==> config.mk <==
export PLATFORM = asap7
export DESIGN_NAME = clefia_kat_bist
export DESIGN_NICKNAME = d
export VERILOG_FILES = /design/src/rtl/clefia_pkg.sv /design/src/rtl/clefia_kat_bist.sv
export SDC_FILE = /design/constraint.sdc
export NUM_CORES = 1
export LEC_CHECK = 0
export BUFFER_PORTS_ARGS = -buffer_cell BUFx2_ASAP7_75t_R
export CORE_ASPECT_RATIO = 0.6
export CORE_UTILIZATION = 44
export CORNER = WC
export CTS_CLUSTER_SIZE = 12
export DETAILED_ROUTE_END_ITERATION = 12
export GPL_ROUTABILITY_DRIVEN = 0
export HOLD_SLACK_MARGIN = 3.0
export PLACE_DENSITY = 0.79
export SLEW_MARGIN = 30
export SYNTH_ARGS = -nofsm -noshare
export SYNTH_HDL_FRONTEND = slang
export SYNTH_SLANG_ARGS = --single-unit
==> constraint.sdc <==
# times in ps, capacitances in fF
create_clock -name clk -period 750 [get_ports clk]
set_input_delay 187.5 -clock clk [delete_from_list [all_inputs] [get_ports clk]]
set_output_delay 187.5 -clock clk [all_outputs]
set_load 2 [all_outputs]
==> src/rtl/clefia_pkg.sv <==
// Shared types and constants for the CLEFIA known-answer-test sequencer.
// Contents: FSM state enum, CLEFIA block/key widths, the "no failure" index
// marker and a saturating 8-bit increment used by the error counter.
package clefia_pkg;

    localparam int unsigned CLEFIA_BLK_W     = 128;
    localparam int unsigned CLEFIA_KEY_W_128 = 128;
    localparam int unsigned CLEFIA_KEY_W_192 = 192;
    localparam int unsigned CLEFIA_KEY_W_256 = 256;

    // fail_idx value while no vector has failed
    localparam logic [7:0] FAIL_IDX_NONE = 8'hFF;

    typedef enum logic [2:0] {
        ST_IDLE,
        ST_LOAD,
        ST_RUN,
        ST_GAP,
        ST_DONE
    } state_t;

    // Increment that sticks at 255
    function automatic logic [7:0] sat_inc8(input logic [7:0] v);
        return (v == 8'hFF) ? v : v + 8'd1;
    endfunction

endpackage

==> src/rtl/clefia_kat_bist.sv <==
// Known-answer-test sequencer for a CLEFIA core.
// Walks vec_idx through NUM_VEC ROM entries, holds each vector on the core
// with core_din_valid until core_dout_valid or TIMEOUT, compares the result
// against the expected ciphertext and reports pass/error count/first failure.
// Ports:
//   clk, rst                    clock, synchronous active-high reset
//   start                       pulse; accepted in IDLE or DONE
//   busy, done, pass            status (pass valid while done)
//   err_count                   mismatches + timeouts, saturating
//   fail_idx, fail_timeout      first failing vector and its cause
//   vec_idx / vec_pt/key/ct     ROM address and combinational ROM data
//   core_din/key/din_valid      vector to the core, valid held while in flight
//   core_dout/dout_valid        core result and strobe
module clefia_kat_bist
    import clefia_pkg::*;
#(
    parameter int unsigned NUM_VEC      = 4,
    parameter int unsigned DATA_W       = CLEFIA_BLK_W,
    parameter int unsigned KEY_W        = CLEFIA_KEY_W_128,
    parameter int unsigned TIMEOUT      = 64,
    parameter int unsigned GAP          = 2,
    parameter int unsigned STOP_ON_FAIL = 0
) (
    input  logic              clk,
    input  logic              rst,
    input  logic              start,
    output logic              busy,
    output logic              done,
    output logic              pass,
    output logic [7:0]        err_count,
    output logic [7:0]        fail_idx,
    output logic              fail_timeout,
    output logic [7:0]        vec_idx,
    input  logic [DATA_W-1:0] vec_pt,
    input  logic [KEY_W-1:0]  vec_key,
    input  logic [DATA_W-1:0] vec_ct,
    output logic [DATA_W-1:0] core_din,
    output logic [KEY_W-1:0]  core_key,
    output logic              core_din_valid,
    input  logic [DATA_W-1:0] core_dout,
    input  logic              core_dout_valid
);

    localparam int unsigned TMR_W = (TIMEOUT > 1) ? $clog2(TIMEOUT) : 1;
    localparam int unsigned GAP_W = (GAP > 1) ? $clog2(GAP) : 1;

    localparam logic [TMR_W-1:0] TMR_LAST = TMR_W'(TIMEOUT - 1);
    // GAP=0 still spends one cycle in ST_GAP so din_valid is low at least once
    localparam logic [GAP_W-1:0] GAP_LAST = GAP_W'((GAP > 0) ? GAP - 1 : 0);
    localparam logic [7:0]       LAST_IDX = 8'(NUM_VEC - 1);

    state_t            state;
    logic [DATA_W-1:0] exp_ct;
    logic [TMR_W-1:0]  timer;
    logic [GAP_W-1:0]  gap_cnt;

    // Sequencer FSM with all outputs registered
    always_ff @(posedge clk) begin
        if (rst) begin
            state          <= ST_IDLE;
            busy           <= 1'b0;
            done           <= 1'b0;
            pass           <= 1'b0;
            err_count      <= 8'd0;
            fail_idx       <= FAIL_IDX_NONE;
            fail_timeout   <= 1'b0;
            vec_idx        <= 8'd0;
            core_din       <= '0;
            core_key       <= '0;
            core_din_valid <= 1'b0;
            exp_ct         <= '0;
            timer          <= '0;
            gap_cnt        <= '0;
        end else begin
            case (state)
                ST_IDLE, ST_DONE: begin
                    if (start) begin
                        state        <= ST_LOAD;
                        vec_idx      <= 8'd0;
                        err_count    <= 8'd0;
                        fail_idx     <= FAIL_IDX_NONE;
                        fail_timeout <= 1'b0;
                        busy         <= 1'b1;
                        done         <= 1'b0;
                        pass         <= 1'b0;
                    end
                end

                ST_LOAD: begin
                    core_din       <= vec_pt;
                    core_key       <= vec_key;
                    exp_ct         <= vec_ct;
                    core_din_valid <= 1'b1;
                    timer          <= '0;
                    state          <= ST_RUN;
                end

                ST_RUN: begin
                    // A strobe on the timeout cycle takes priority over the timeout
                    if (core_dout_valid || (timer == TMR_LAST)) begin
                        if (!core_dout_valid || (core_dout != exp_ct)) begin
                            err_count <= sat_inc8(err_count);
                            if (err_count == 8'd0) begin
                                fail_idx     <= vec_idx;
                                fail_timeout <= ~core_dout_valid;
                            end
                        end
                        core_din_valid <= 1'b0;
                        core_din       <= '0;
                        core_key       <= '0;
                        gap_cnt        <= '0;
                        state          <= ST_GAP;
                    end else begin
                        timer <= timer + TMR_W'(1);
                    end
                end

                ST_GAP: begin
                    if (gap_cnt == GAP_LAST) begin
                        if ((vec_idx == LAST_IDX) ||
                            ((STOP_ON_FAIL != 0) && (err_count != 8'd0))) begin
                            state <= ST_DONE;
                            busy  <= 1'b0;
                            done  <= 1'b1;
                            pass  <= (err_count == 8'd0);
                        end else begin
                            vec_idx <= vec_idx + 8'd1;
                            state   <= ST_LOAD;
                        end
                    end else begin
                        gap_cnt <= gap_cnt + GAP_W'(1);
                    end
                end

                default: state <= ST_IDLE;
            endcase
        end
    end

endmodule
==> implementation parameters, run 1 <==
Parameter                              Value

Clock network
  Clock tree root driver cell    BUFx8_ASAP7_75t_R
  Clock H-tree levels    2
  Clock Path Buffers    3
  TritonCTS clock tree    built
  Clock Sinks    423
  Clock buffer count from CTS    41
  Hold buffers post-CTS    0
  Post-CTS setup-driven buffer insertion count    0
  Count of instances resized after the clock tree is built    0
  Insertion delay of the later-clocked pin in the worst-skew pair    141 ps
  Worst-path clk slew    18 ps

Worst hold path
  Hold path start    core_din_valid
  Hold worst-path end    core_din_valid
  Worst Hold Depth    1
  Tightest Hold Check Type    reg2reg

Place
  Port-buffer cells    800
  Detailed Place HPWL    6900 µm
  Place WS    24.33 ps

Setup path
  Setup slack of the worst register-to-register path    132 ps
  Worst setup path class    reg2reg
  Number of cell instances on the worst register-to-register path    8
  Critical path cell sequence    XNOR2x1, OR5x1, OR5x1, OR4x1, OR4x1, BUFx6f, AND2x4, AO33x2
  Worst reg2reg path startpoint    exp_ct[100]
  Critical-path top delay cell    DFFHQNx1_ASAP7_75t_R
  Critical Path Sink Type    flop
  Kind of start point of the critical path    flop
  Reg-to-reg critical path endpoint    err_count[1]
  Max incr delay on CP    102 ps
  Biggest fanout along the worst timing path    18
  Required time of the worst setup path    877 ps
  Arrival time worst endpoint    745 ps

Die
  DIE AREA    763.4 µm²
  Site Rows    73
  Initial standard-cell utilization of the core    44.31%
  Die boundary height    21.81 µm
  Core outline area    649.2 µm²
  Overall die width    35.01 µm
  Total I/O pin count    801

Timing
  Final hold violations    0
  Worst Hold Slack    92.44 ps
  Fmax    1617 MHz
  Worst-case clock skew    16.00 ps
  Minimum period implied by the final worst setup slack    618.4 ps
  Final Slew Violations    0
  Final WS setup    131.6 ps
  Sum of negative setup slack    0 ps
  Setup repair after global routing missed its margin    false
  Relative slew margins    22.66%
  Final period util    82.45%
  Final setup viols    0
  Pin slew with the least headroom to its limit    247.5 ps

Routing
  Initial DRT Pass Iterations    4
  Wire length on M3    3706 µm
  DRC violations left    0
  DRT iter0 DRCs    470
  M4 routed wirelength    1664 µm
  M2 Routed Length    2761 µm
  Routed wire per std cell    2.970 µm
  Average vias per placed instance    7.579
  Antenna-violating nets left    0
  Via total after detailed routing    22500
  Routed wire length    8817 µm

Yosys
  Net count after synthesis    2698
  Number of register bits inferred by synthesis    423
  Sequential share of the synthesized area    42.88%
  Share of synthesized registers carrying an async set or reset    0%
  Avg Inst Size Synth    0.1318 µm²
  Cell type with the highest aggregate area in the netlist    DFFHQNx1_ASAP7_75t_R
  Top FF cell, synth    DFFHQNx1_ASAP7_75t_R
  Top-area cell type share of the netlist area    42.88%
  Post-synth cell types    39
  Synthesized instance count    2182
  Area of the mapped netlist    287.7 µm²
  Leading post-synthesis cells by cell area    DFFHQNx1_ASAP7_75t_R, AO22x1_ASAP7_75t_R, AND2x2_ASAP7_75t_R
  Yosys warnings    1

GRT
  GRT overflow    0
  GRT Resource Usage Total    13.38%
  Largest net degree at the start of global routing    93
  Global-route wire length before repair    12660 µm
  Vias in the first global route    20860

Run status
  Result of the run    finished clean

Pwr
  Switching power summed over all nets    0.0007937 W
  Portion of total power attributed to the clock network    20.6%
  Standby leakage power    4380 nW
  Sequential fraction of design power    37.6%
  Cell area power density    6880 mW/mm²
  VDD IR max    2660 µV
  Power share of the combinational group    41.8%
  Internal power consumption    0.001598 W
  Net Sw Frac    33.12%

Cells and area
  Nets    3300
  Proportion of layout cells with a drive suffix above 1    50.61%
  Diodes inserted    0
  P&R area growth vs syn    21.07%

Run
  Max capacitance violation total    0
==> registers in the layout, summed over array words and instances, names as in the netlist <==
name	flops
core_key	128
busy	1
fail_timeout	1
timer	6
state	3
pass	1
vec_idx	8
fail_idx	8
gap_cnt	1
exp_ct	128
err_count	8
done	1
core_din	128
core_din_valid	1
==> final cells by class <==
cell class              count  area (µm²)
well taps                 183       5.336
flip-flops and latches    423       123.3
clock buffers              42       12.74
multi-input cells        1168       129.8
repair buffers            835       62.04
fillers                  3004       301.0
clock inverters             3       1.166
inverters                 315       13.87
==> cells by family (layout without fill, tap and decap cells) <==
logic type                count (synthesis)  count (layout)  share of synthesized area, %
DFF                                     423             423                         42.88
buffers and inverters                   591            1195                         12.01
AOI/OAI and AO/OA                       494             494                         21.29
xor gates and xnor gates                 98              98                         5.540
and+or+nand+nor                         576             576                         18.28
==> cell usage after synthesis (all sizes together), types with 6 or more instances <==
cell type / number
OR4: 38
INV: 315
AO22: 267
OA211: 137
OR3: 36
AND4: 15
AND2: 274
AO21: 32
XNOR2: 82
OAI21: 6
NOR2: 34
DFFHQN: 423
OR2: 9
OR5: 8
AND5: 6
AND3: 11
XOR2: 16
BUF: 276
OA21: 14
NOR3: 10
NAND2: 134
OAI22: 13
AO221: 11
==> how the worst max path moves through the flow <==
stage	to	startpoint	cells past startpoint	slack, ps
after floorplan	err_count[1]	core_dout[95]	9	124
after global placement	err_count[1]	core_dout[100]	9	27
after detailed placement	err_count[1]	core_dout[100]	9	24
after CTS	err_count[1]	exp_ct[100]	8	129
after global routing	err_count[1]	exp_ct[100]	8	116
final	err_count[1]	exp_ct[100]	8	132
==> worst max-delay path, delay by kind of cell, from the launching register on <==
family,cells,cell delay [ps]
xor+xnor,1,42
flops,1,102
buf+inv,1,44
compound gates,1,62
simple gates,5,351
==> routing by layer <==
layer | vias to the layer above | GRT usage, % | part of all wire (%)
M5 | 16 | 5.457 | 7.6
M3 | 1957 | 24.54 | 42
M2 | 11600 | 26.26 | 31
M1 | 8287 | - | -
M7 | - | 0 | 0
M4 | 633 | 10.07 | 19
M6 | 4 | 0.1696 | 0.14
==> power by group through the flow <==
stage          combinational [W]  sequential (W)  clock [W]
2_1_floorplan           0.000840        0.000902          0
3_3_place_gp            0.000971        0.000915          0
3_5_place_dp            0.000979        0.000917          0
4_1_cts                 0.000989        0.000902   0.000495
5_1_grt                  0.00104        0.000909   0.000513
6_report                 0.00100        0.000902   0.000493
==> placed cells by master, fill, tap and decap left out, types with 30 or more instances in the layout <==
cell | Yosys | layout
AO22x1_ASAP7_75t_R | 267 | 267
AO21x1_ASAP7_75t_R | 32 | 32
INVx1_ASAP7_75t_R | 313 | 312
BUFx16f_ASAP7_75t_R | 0 | 38
OA211x2_ASAP7_75t_R | 137 | 137
OR3x1_ASAP7_75t_R | 36 | 36
BUFx2_ASAP7_75t_R | 267 | 817
NAND2x1_ASAP7_75t_R | 134 | 134
NOR2x1_ASAP7_75t_R | 34 | 34
XNOR2x2_ASAP7_75t_R | 67 | 67
AND2x2_ASAP7_75t_R | 273 | 273
OR4x1_ASAP7_75t_R | 30 | 30
DFFHQNx1_ASAP7_75t_R | 423 | 423
==> stage by stage <==
| stage | power [W] | instance area [µm²] | std cells | utilization, % |
|---|---|---|---|---|
| floorplan | 0.001743 | 287.7 | 2182 | - |
| CTS | 0.002386 | 347.7 | 2966 | 53.55 |
| global route | 0.002467 | 348.3 | 2969 | 53.64 |
| global placement | 0.001886 | 333.8 | 2921 | 51.41 |
| finish | 0.002396 | 348.3 | 2969 | 53.64 |
| detailed placement | 0.001896 | 333.8 | 2921 | 51.41 |
Power figures use the tool's default switching activity.
==> run 2, diff against run 1 <==
--- a/config.mk
+++ b/config.mk
@@ -13,7 +13,7 @@
 export DETAILED_ROUTE_END_ITERATION = 12
 export GPL_ROUTABILITY_DRIVEN = 0
 export HOLD_SLACK_MARGIN = 3.0
-export PLACE_DENSITY = 0.79
+export PLACE_DENSITY = 0.82
 export SLEW_MARGIN = 30
 export SYNTH_ARGS = -nofsm -noshare
 export SYNTH_HDL_FRONTEND = slang
==> constraint.sdc (replaced) <==
# times in ps, capacitances in fF
create_clock -name clk -period 559 [get_ports clk]
set_input_delay 139.75 -clock clk [delete_from_list [all_inputs] [get_ports clk]]
set_output_delay 139.75 -clock clk [all_outputs]
set_load 2 [all_outputs]
==> implementation parameters, run 2 (synthesis gave the netlist of run 1 again) <==
Parameter                              Value

Routing
  Routed wire length    8824 µm (about the same)
  DRT iter0 DRCs    482 (+2.6%)
  Average vias per placed instance    7.448 (-1.7%)
  Antenna-violating nets left    0 (unchanged)
  DRC violations left    0 (unchanged)
  Routed wire per std cell    2.871 µm (-3.3%)
  Initial DRT Pass Iterations    4 (unchanged)
  Via total after detailed routing    22890 (+1.7%)

GRT
  GRT Resource Usage Total    13.34% (-0.045 points)
  GRT overflow    0 (unchanged)
  Vias in the first global route    21400 (+2.6%)
  Global-route wire length before repair    12620 µm (-0.32%)
  Largest net degree at the start of global routing    81 (-13%)

Pwr
  VDD IR max    3768 µV (+42%)
  Overall power after layout    0.003249 W (+36%)
  Standby leakage power    4518 nW (+3.2%)
  Cell area power density    9110 mW/mm² (+32%)

Setup path
  Crit-path leading delay family    simple AND/OR/NAND/NOR gates
  Critical path cell sequence    XNOR2x2, OR4x1, OR2x2, OR5x1, OR4x1, BUFx6f, BUFx6f, AO21x1, AO21x1
  Arrival time worst endpoint    706 ps (-39 ps)
  Required time of the worst setup path    680 ps (-197 ps)
  Critical Path Sink Type    flop
  Critical-path top delay cell    DFFHQNx1_ASAP7_75t_R
  Biggest fanout along the worst timing path    6 (-12)
  Number of buffer and inverter instances along the worst setup path    2 (+1)
  Max incr delay on CP    90 ps (-12 ps)
  Worst setup path class    reg2reg
  Kind of start point of the critical path    flop

Die
  Core outline area    649.2 µm² (unchanged)
  DIE AREA    763.4 µm² (unchanged)
  Site Rows    73 (unchanged)
  Overall die width    35.01 µm (unchanged)
  Total I/O pin count    801 (unchanged)
  Die boundary height    21.81 µm (unchanged)
  Initial standard-cell utilization of the core    44.31% (unchanged)

Timing
  Minimum period implied by the final worst setup slack    585.5 ps (-32.94 ps)
  Relative slew margins    43.74% (+21 points)
  Worst Hold Slack    52.63 ps (-39.81 ps)
  Final hold violations    0 (unchanged)
  Setup repair after global routing missed its margin    true
  Final period util    104.7% (+22 points)
  Sum of negative setup slack    -369.3 ps (-369.3 ps)
  Fmax    1708 MHz (+5.6%)
  Worst-case clock skew    13.47 ps (-2.524 ps)
  Pin slew with the least headroom to its limit    180.0 ps (-67.46 ps)
  Final Slew Violations    0 (unchanged)
  Final setup viols    17 (+17)
  Final WS setup    -26.47 ps (-158.1 ps)

Place
  Place WS    -101.0 ps (-125.3 ps)
  Detailed Place HPWL    6939 µm (+0.56%)
  Total instance count after detailed placement    3023 (+3.5%)
  Port-buffer cells    800 (unchanged)

Clock network
  TritonCTS clock tree    built
  Clock Sinks    423 (unchanged)
  Clock H-tree levels    2 (unchanged)
  Insertion delay of the later-clocked pin in the worst-skew pair    138 ps (-2 ps)
  Worst-path clk slew    20 ps (+2 ps)
  Clock Path Buffers    3 (unchanged)
  Clock tree root driver cell    BUFx8_ASAP7_75t_R
  Clock buffer count from CTS    41 (unchanged)

Cells and area
  P&R area growth vs syn    23.98%
  Largest regs    core_din x128, core_key x128, exp_ct x128
  Reg area    123.3 µm² (unchanged)
  Multi-input combinational cell area    130.0 µm² (+0.18%)
  Cell Count, Final, Fillers Out    3073 (+3.5%)
  Diodes inserted    0 (unchanged)
  Fillers    2981 (-0.77%)
  Nets    3404 (+3.2%)
  Proportion of layout cells with a drive suffix above 1    52.46% (+1.8 points)
  Commonest non-fill, non-tap cells in the layout    BUFx2_ASAP7_75t_R, DFFHQNx1_ASAP7_75t_R, INVx1_ASAP7_75t_R
  Most common cell after layout, fill and taps aside    BUFx2_ASAP7_75t_R

Worst hold path
  Tightest Hold Check Type    in2reg

Run
  Max capacitance violation total    0 (unchanged)

Run status
  Failing checks    setup timing
  Result of the run    finished with violations
[run 2: changes by cell type in the layout (fill, tap and decap cells not counted), moves of 2 or more]
cell and delta:
BUFx6f_ASAP7_75t_R +11, BUFx16f_ASAP7_75t_R -2, BUFx3_ASAP7_75t_R +6, BUFx2_ASAP7_75t_R +88
[run 2: power breakdown]
part           internal, W  leakage, nW  switching (W)
combinational     0.000704         3100       0.000695
clock             0.000376          284       0.000273
sequential         0.00109         1140       0.000108
total              0.00217         4520        0.00108
[run 2: path summary, 6_finish.rpt]
| kind | depth (start not counted) | slack (ps) | startpoint | end |
|---|---|---|---|---|
| setup reg to reg | 9 | -26 | exp_ct[104] | fail_idx[1] |
| hold / removal | 2 | 53 | vec_ct[14] | exp_ct[14] |
| hold reg to reg | 1 | 91 | core_din_valid | core_din_valid |
| setup / recovery | 9 | -26 | exp_ct[104] | fail_idx[1] |
[run 2: stage by stage]
stage	util [%]	area [µm²]
after floorplan	-	287.7
after global placement	52.68	342.0
after detailed placement	52.68	342.0
after CTS	54.82	355.9
after global routing	54.93	356.6
final	54.93	356.6
[run 2: routing by layer]
layer  track usage, %  wire [µm]  vias to the layer above
M7                  0          0                        -
M6                  0          0                        2
M5              5.584        673                        6
M4              8.871       1559                      646
M3              24.94       3809                     2061
M2              26.65       2782                    11680
M1                  -          -                     8497
[run 2: area by class of cell]
type	count	area share, %
clock inverters	4	0.3516
multi-input cells	1168	36.45
flip-flops and latches	423	34.59
repair buffers	939	19.74
well taps	183	1.496
inverters	315	3.888
clock buffers	41	3.483
[run 2: what timing repair did]
item | 4_1_cts | 5_1_grt
setup buffers | 2 | 2
setup endpoints to repair | 17 | 61
pin swaps | 1 | 1
hold buffers | 0 | 0
resized for setup | 1 | 8
cloned | 0 | 1
==> run 3, diff against run 2 <==
--- a/config.mk
+++ b/config.mk
@@ -13,7 +13,7 @@
 export DETAILED_ROUTE_END_ITERATION = 12
 export GPL_ROUTABILITY_DRIVEN = 0
 export HOLD_SLACK_MARGIN = 3.0
-export PLACE_DENSITY = 0.82
+export PLACE_DENSITY = 0.79
 export SLEW_MARGIN = 30
 export SYNTH_ARGS = -nofsm -noshare
 export SYNTH_HDL_FRONTEND = slang
==> constraint.sdc (replaced) <==
# times in ps, capacitances in fF
create_clock -name clk -period 660 [get_ports clk]
set_input_delay 165 -clock clk [delete_from_list [all_inputs] [get_ports clk]]
set_output_delay 165 -clock clk [all_outputs]
set_load 2 [all_outputs]
==> implementation parameters, run 3 (synthesis gave the netlist of run 1 again) <==
Parameter                              Value

Die
  Initial standard-cell utilization of the core    44.31% (unchanged)
  Core outline area    649.2 µm² (unchanged)
  Overall die width    35.01 µm (unchanged)
  Site Rows    73 (unchanged)
  Die boundary height    21.81 µm (unchanged)
  DIE AREA    763.4 µm² (unchanged)
  Total I/O pin count    801 (unchanged)

GRT
  Vias in the first global route    20990 (-1.9%)
  GRT overflow    0 (unchanged)
  GRT Resource Usage Total    13.43% (+0.090 points)
  Global-route wire length before repair    12670 µm (+0.40%)
  Largest net degree at the start of global routing    70 (-14%)

Clock network
  Count of instances resized after the clock tree is built    0 (-1)
  Clock buffer count from CTS    41 (unchanged)
  Post-CTS setup-driven buffer insertion count    0 (-2)
  Insertion delay of the later-clocked pin in the worst-skew pair    139 ps (about the same)
  TritonCTS clock tree    built
  Clock Sinks    423 (unchanged)
  Clock Path Buffers    3 (unchanged)
  Hold buffers post-CTS    0 (unchanged)
  Clock tree root driver cell    BUFx8_ASAP7_75t_R
  Worst-path clk slew    18 ps (-2 ps)
  Clock H-tree levels    2 (unchanged)

Setup path
  Critical-path top delay cell    DFFHQNx1_ASAP7_75t_R
  Worst setup path class    reg2reg
  Required time of the worst setup path    778 ps (+99 ps)
  Biggest fanout along the worst timing path    12 (+6)
  Crit-path leading delay family    simple AND/OR/NAND/NOR gates
  Setup slack of the worst register-to-register path    53 ps (+79 ps)
  Critical path cell sequence    XNOR2x1, OR5x1, OR5x1, OR4x1, OR4x1, BUFx6f, AND2x4, AO33x2
  Critical Path Sink Type    flop
  Number of buffer and inverter instances along the worst setup path    1 (-1)
  Reg-to-reg critical path endpoint    err_count[1]
  Max incr delay on CP    99 ps (+9 ps)
  Worst reg2reg path startpoint    exp_ct[33]
  Worst setup path startpoint    exp_ct[33]
  Arrival time worst endpoint    725 ps (+19 ps)
  Kind of start point of the critical path    flop
  Number of cell instances on the worst register-to-register path    8 (-1)

Pwr
  Power share of the combinational group    41.9% (-1.3 points)
  Sequential fraction of design power    37.6% (+0.7 points)
  Switching power summed over all nets    0.0009009 W (-16%)
  Internal power consumption    0.001815 W (-16%)
  Net Sw Frac    33.11% (about the same)
  VDD IR max    3325 µV (-12%)
  Cell area power density    7783 mW/mm² (-15%)
  Standby leakage power    4404 nW (-2.5%)
  Portion of total power attributed to the clock network    20.5% (+0.5 points)

Timing
  Worst Hold Slack    76.72 ps (+24.09 ps)
  Setup repair after global routing missed its margin    false
  Final Slew Violations    0 (unchanged)
  Final setup viols    0 (-17)
  Relative slew margins    36.87% (-6.9 points)
  Final hold violations    0 (unchanged)
  Final period util    91.97% (-13 points)
  Pin slew with the least headroom to its limit    202.0 ps (+21.99 ps)
  Worst-case clock skew    16.30 ps (+2.827 ps)
  Minimum period implied by the final worst setup slack    607.0 ps (+21.56 ps)
  Fmax    1647 MHz (-3.6%)

Routing
  Average vias per placed instance    7.543 (+1.3%)
  Initial DRT Pass Iterations    4 (unchanged)
  Routed wire per std cell    2.961 µm (+3.1%)
  DRC violations left    0 (unchanged)
  DRT iter0 DRCs    450 (-6.6%)
  Routed wire length    8837 µm (+0.15%)
  Antenna-violating nets left    0 (unchanged)
  Via total after detailed routing    22510 (-1.7%)

Place
  Placed instance area    335.1 µm² (-2.0%)
  Detailed Place HPWL    6998 µm (+0.85%)
  Port-buffer cells    800 (unchanged)

Cells and area
  Fillers    3053 (+2.4%)
  Largest regs    core_din x128, core_key x128, exp_ct x128
  Most common cell after layout, fill and taps aside    BUFx2_ASAP7_75t_R
  Commonest non-fill, non-tap cells in the layout    BUFx2_ASAP7_75t_R, DFFHQNx1_ASAP7_75t_R, INVx1_ASAP7_75t_R
  Nets    3315 (-2.6%)
  Diodes inserted    0 (unchanged)
  Non-Filler Cell Area, Final    349.6 µm² (-2.0%)
  P&R area growth vs syn    21.52%
  Proportion of layout cells with a drive suffix above 1    50.87% (-1.6 points)

Worst hold path
  Hold path start    vec_ct[22]
  Worst Hold Depth    2 (unchanged)
  Hold worst-path end    exp_ct[22]
  Tightest Hold Check Type    in2reg

Run
  Max capacitance violation total    0 (unchanged)

Run status
  Result of the run    finished clean
run 3: power by group through the flow:
stage               clock network, W  registers (W)  logic, W
floorplan                          0        0.00103  0.000955
global placement                   0        0.00104   0.00111
detailed placement                 0        0.00104   0.00112
CTS                         0.000560        0.00102   0.00113
global route                0.000581        0.00103   0.00119
finish                      0.000558        0.00102   0.00114
run 3: worst max-delay path by stage:
stage              endpoint  slack, ps  depth (start not counted)
2_1_floorplan  err_count[1]         56                          9
3_3_place_gp    fail_idx[3]        -22                         10
3_5_place_dp   err_count[1]        -27                          9
4_1_cts        err_count[1]         50                          8
5_1_grt         fail_idx[4]         32                          9
6_report       err_count[1]         53                          8
run 3: final cells by class:
type	count	area, µm²	area share [%]
multi-input combinational	1168	129.8	37.12
sequential	423	123.3	35.29
timing repair buffer	850	63.45	18.15
inverter	315	13.87	3.966
clock buffer	42	12.74	3.645
tap	183	5.336	1.527
clock inverter	3	1.050	0.3003
run 3: worst register-to-register path, stage delays in order (launching register included):
cell,delay [ps]
DFFHQNx1_ASAP7_75t_R,99
XNOR2x1_ASAP7_75t_R,42
OR5x1_ASAP7_75t_R,90
OR5x1_ASAP7_75t_R,78
OR4x1_ASAP7_75t_R,65
OR4x1_ASAP7_75t_R,67
BUFx6f_ASAP7_75t_R,38
AND2x4_ASAP7_75t_R,47
AO33x2_ASAP7_75t_R,61
run 3: stage by stage:
| step | TNS (ps) | utilization, % | setup WS, ps | total power (W) | instances |
|---|---|---|---|---|---|
| 4_1_cts | 0 | 53.74 | 49.74 | 0.002715 | 2982 |
| 3_3_place_gp | -227.6 | 51.62 | -22.25 | 0.002149 | 2937 |
| 2_1_floorplan | 0 | - | 56.31 | 0.001980 | 2182 |
| 6_report | 0 | 53.84 | 52.97 | 0.002721 | 2984 |
| 3_5_place_dp | -314.2 | 51.62 | -27.35 | 0.002162 | 2937 |
| 5_1_grt | 0 | 53.84 | 32.35 | 0.002804 | 2984 |
run 3: per-layer routing:
| layer | global-route usage (%) | routed length, µm |
|---|---|---|
| M5 | 4.963 | 602 |
| M7 | 0 | 0 |
| M3 | 24.75 | 3753 |
| M6 | 0 | 1 |
| M2 | 26.10 | 2740 |
| M4 | 10.80 | 1739 |
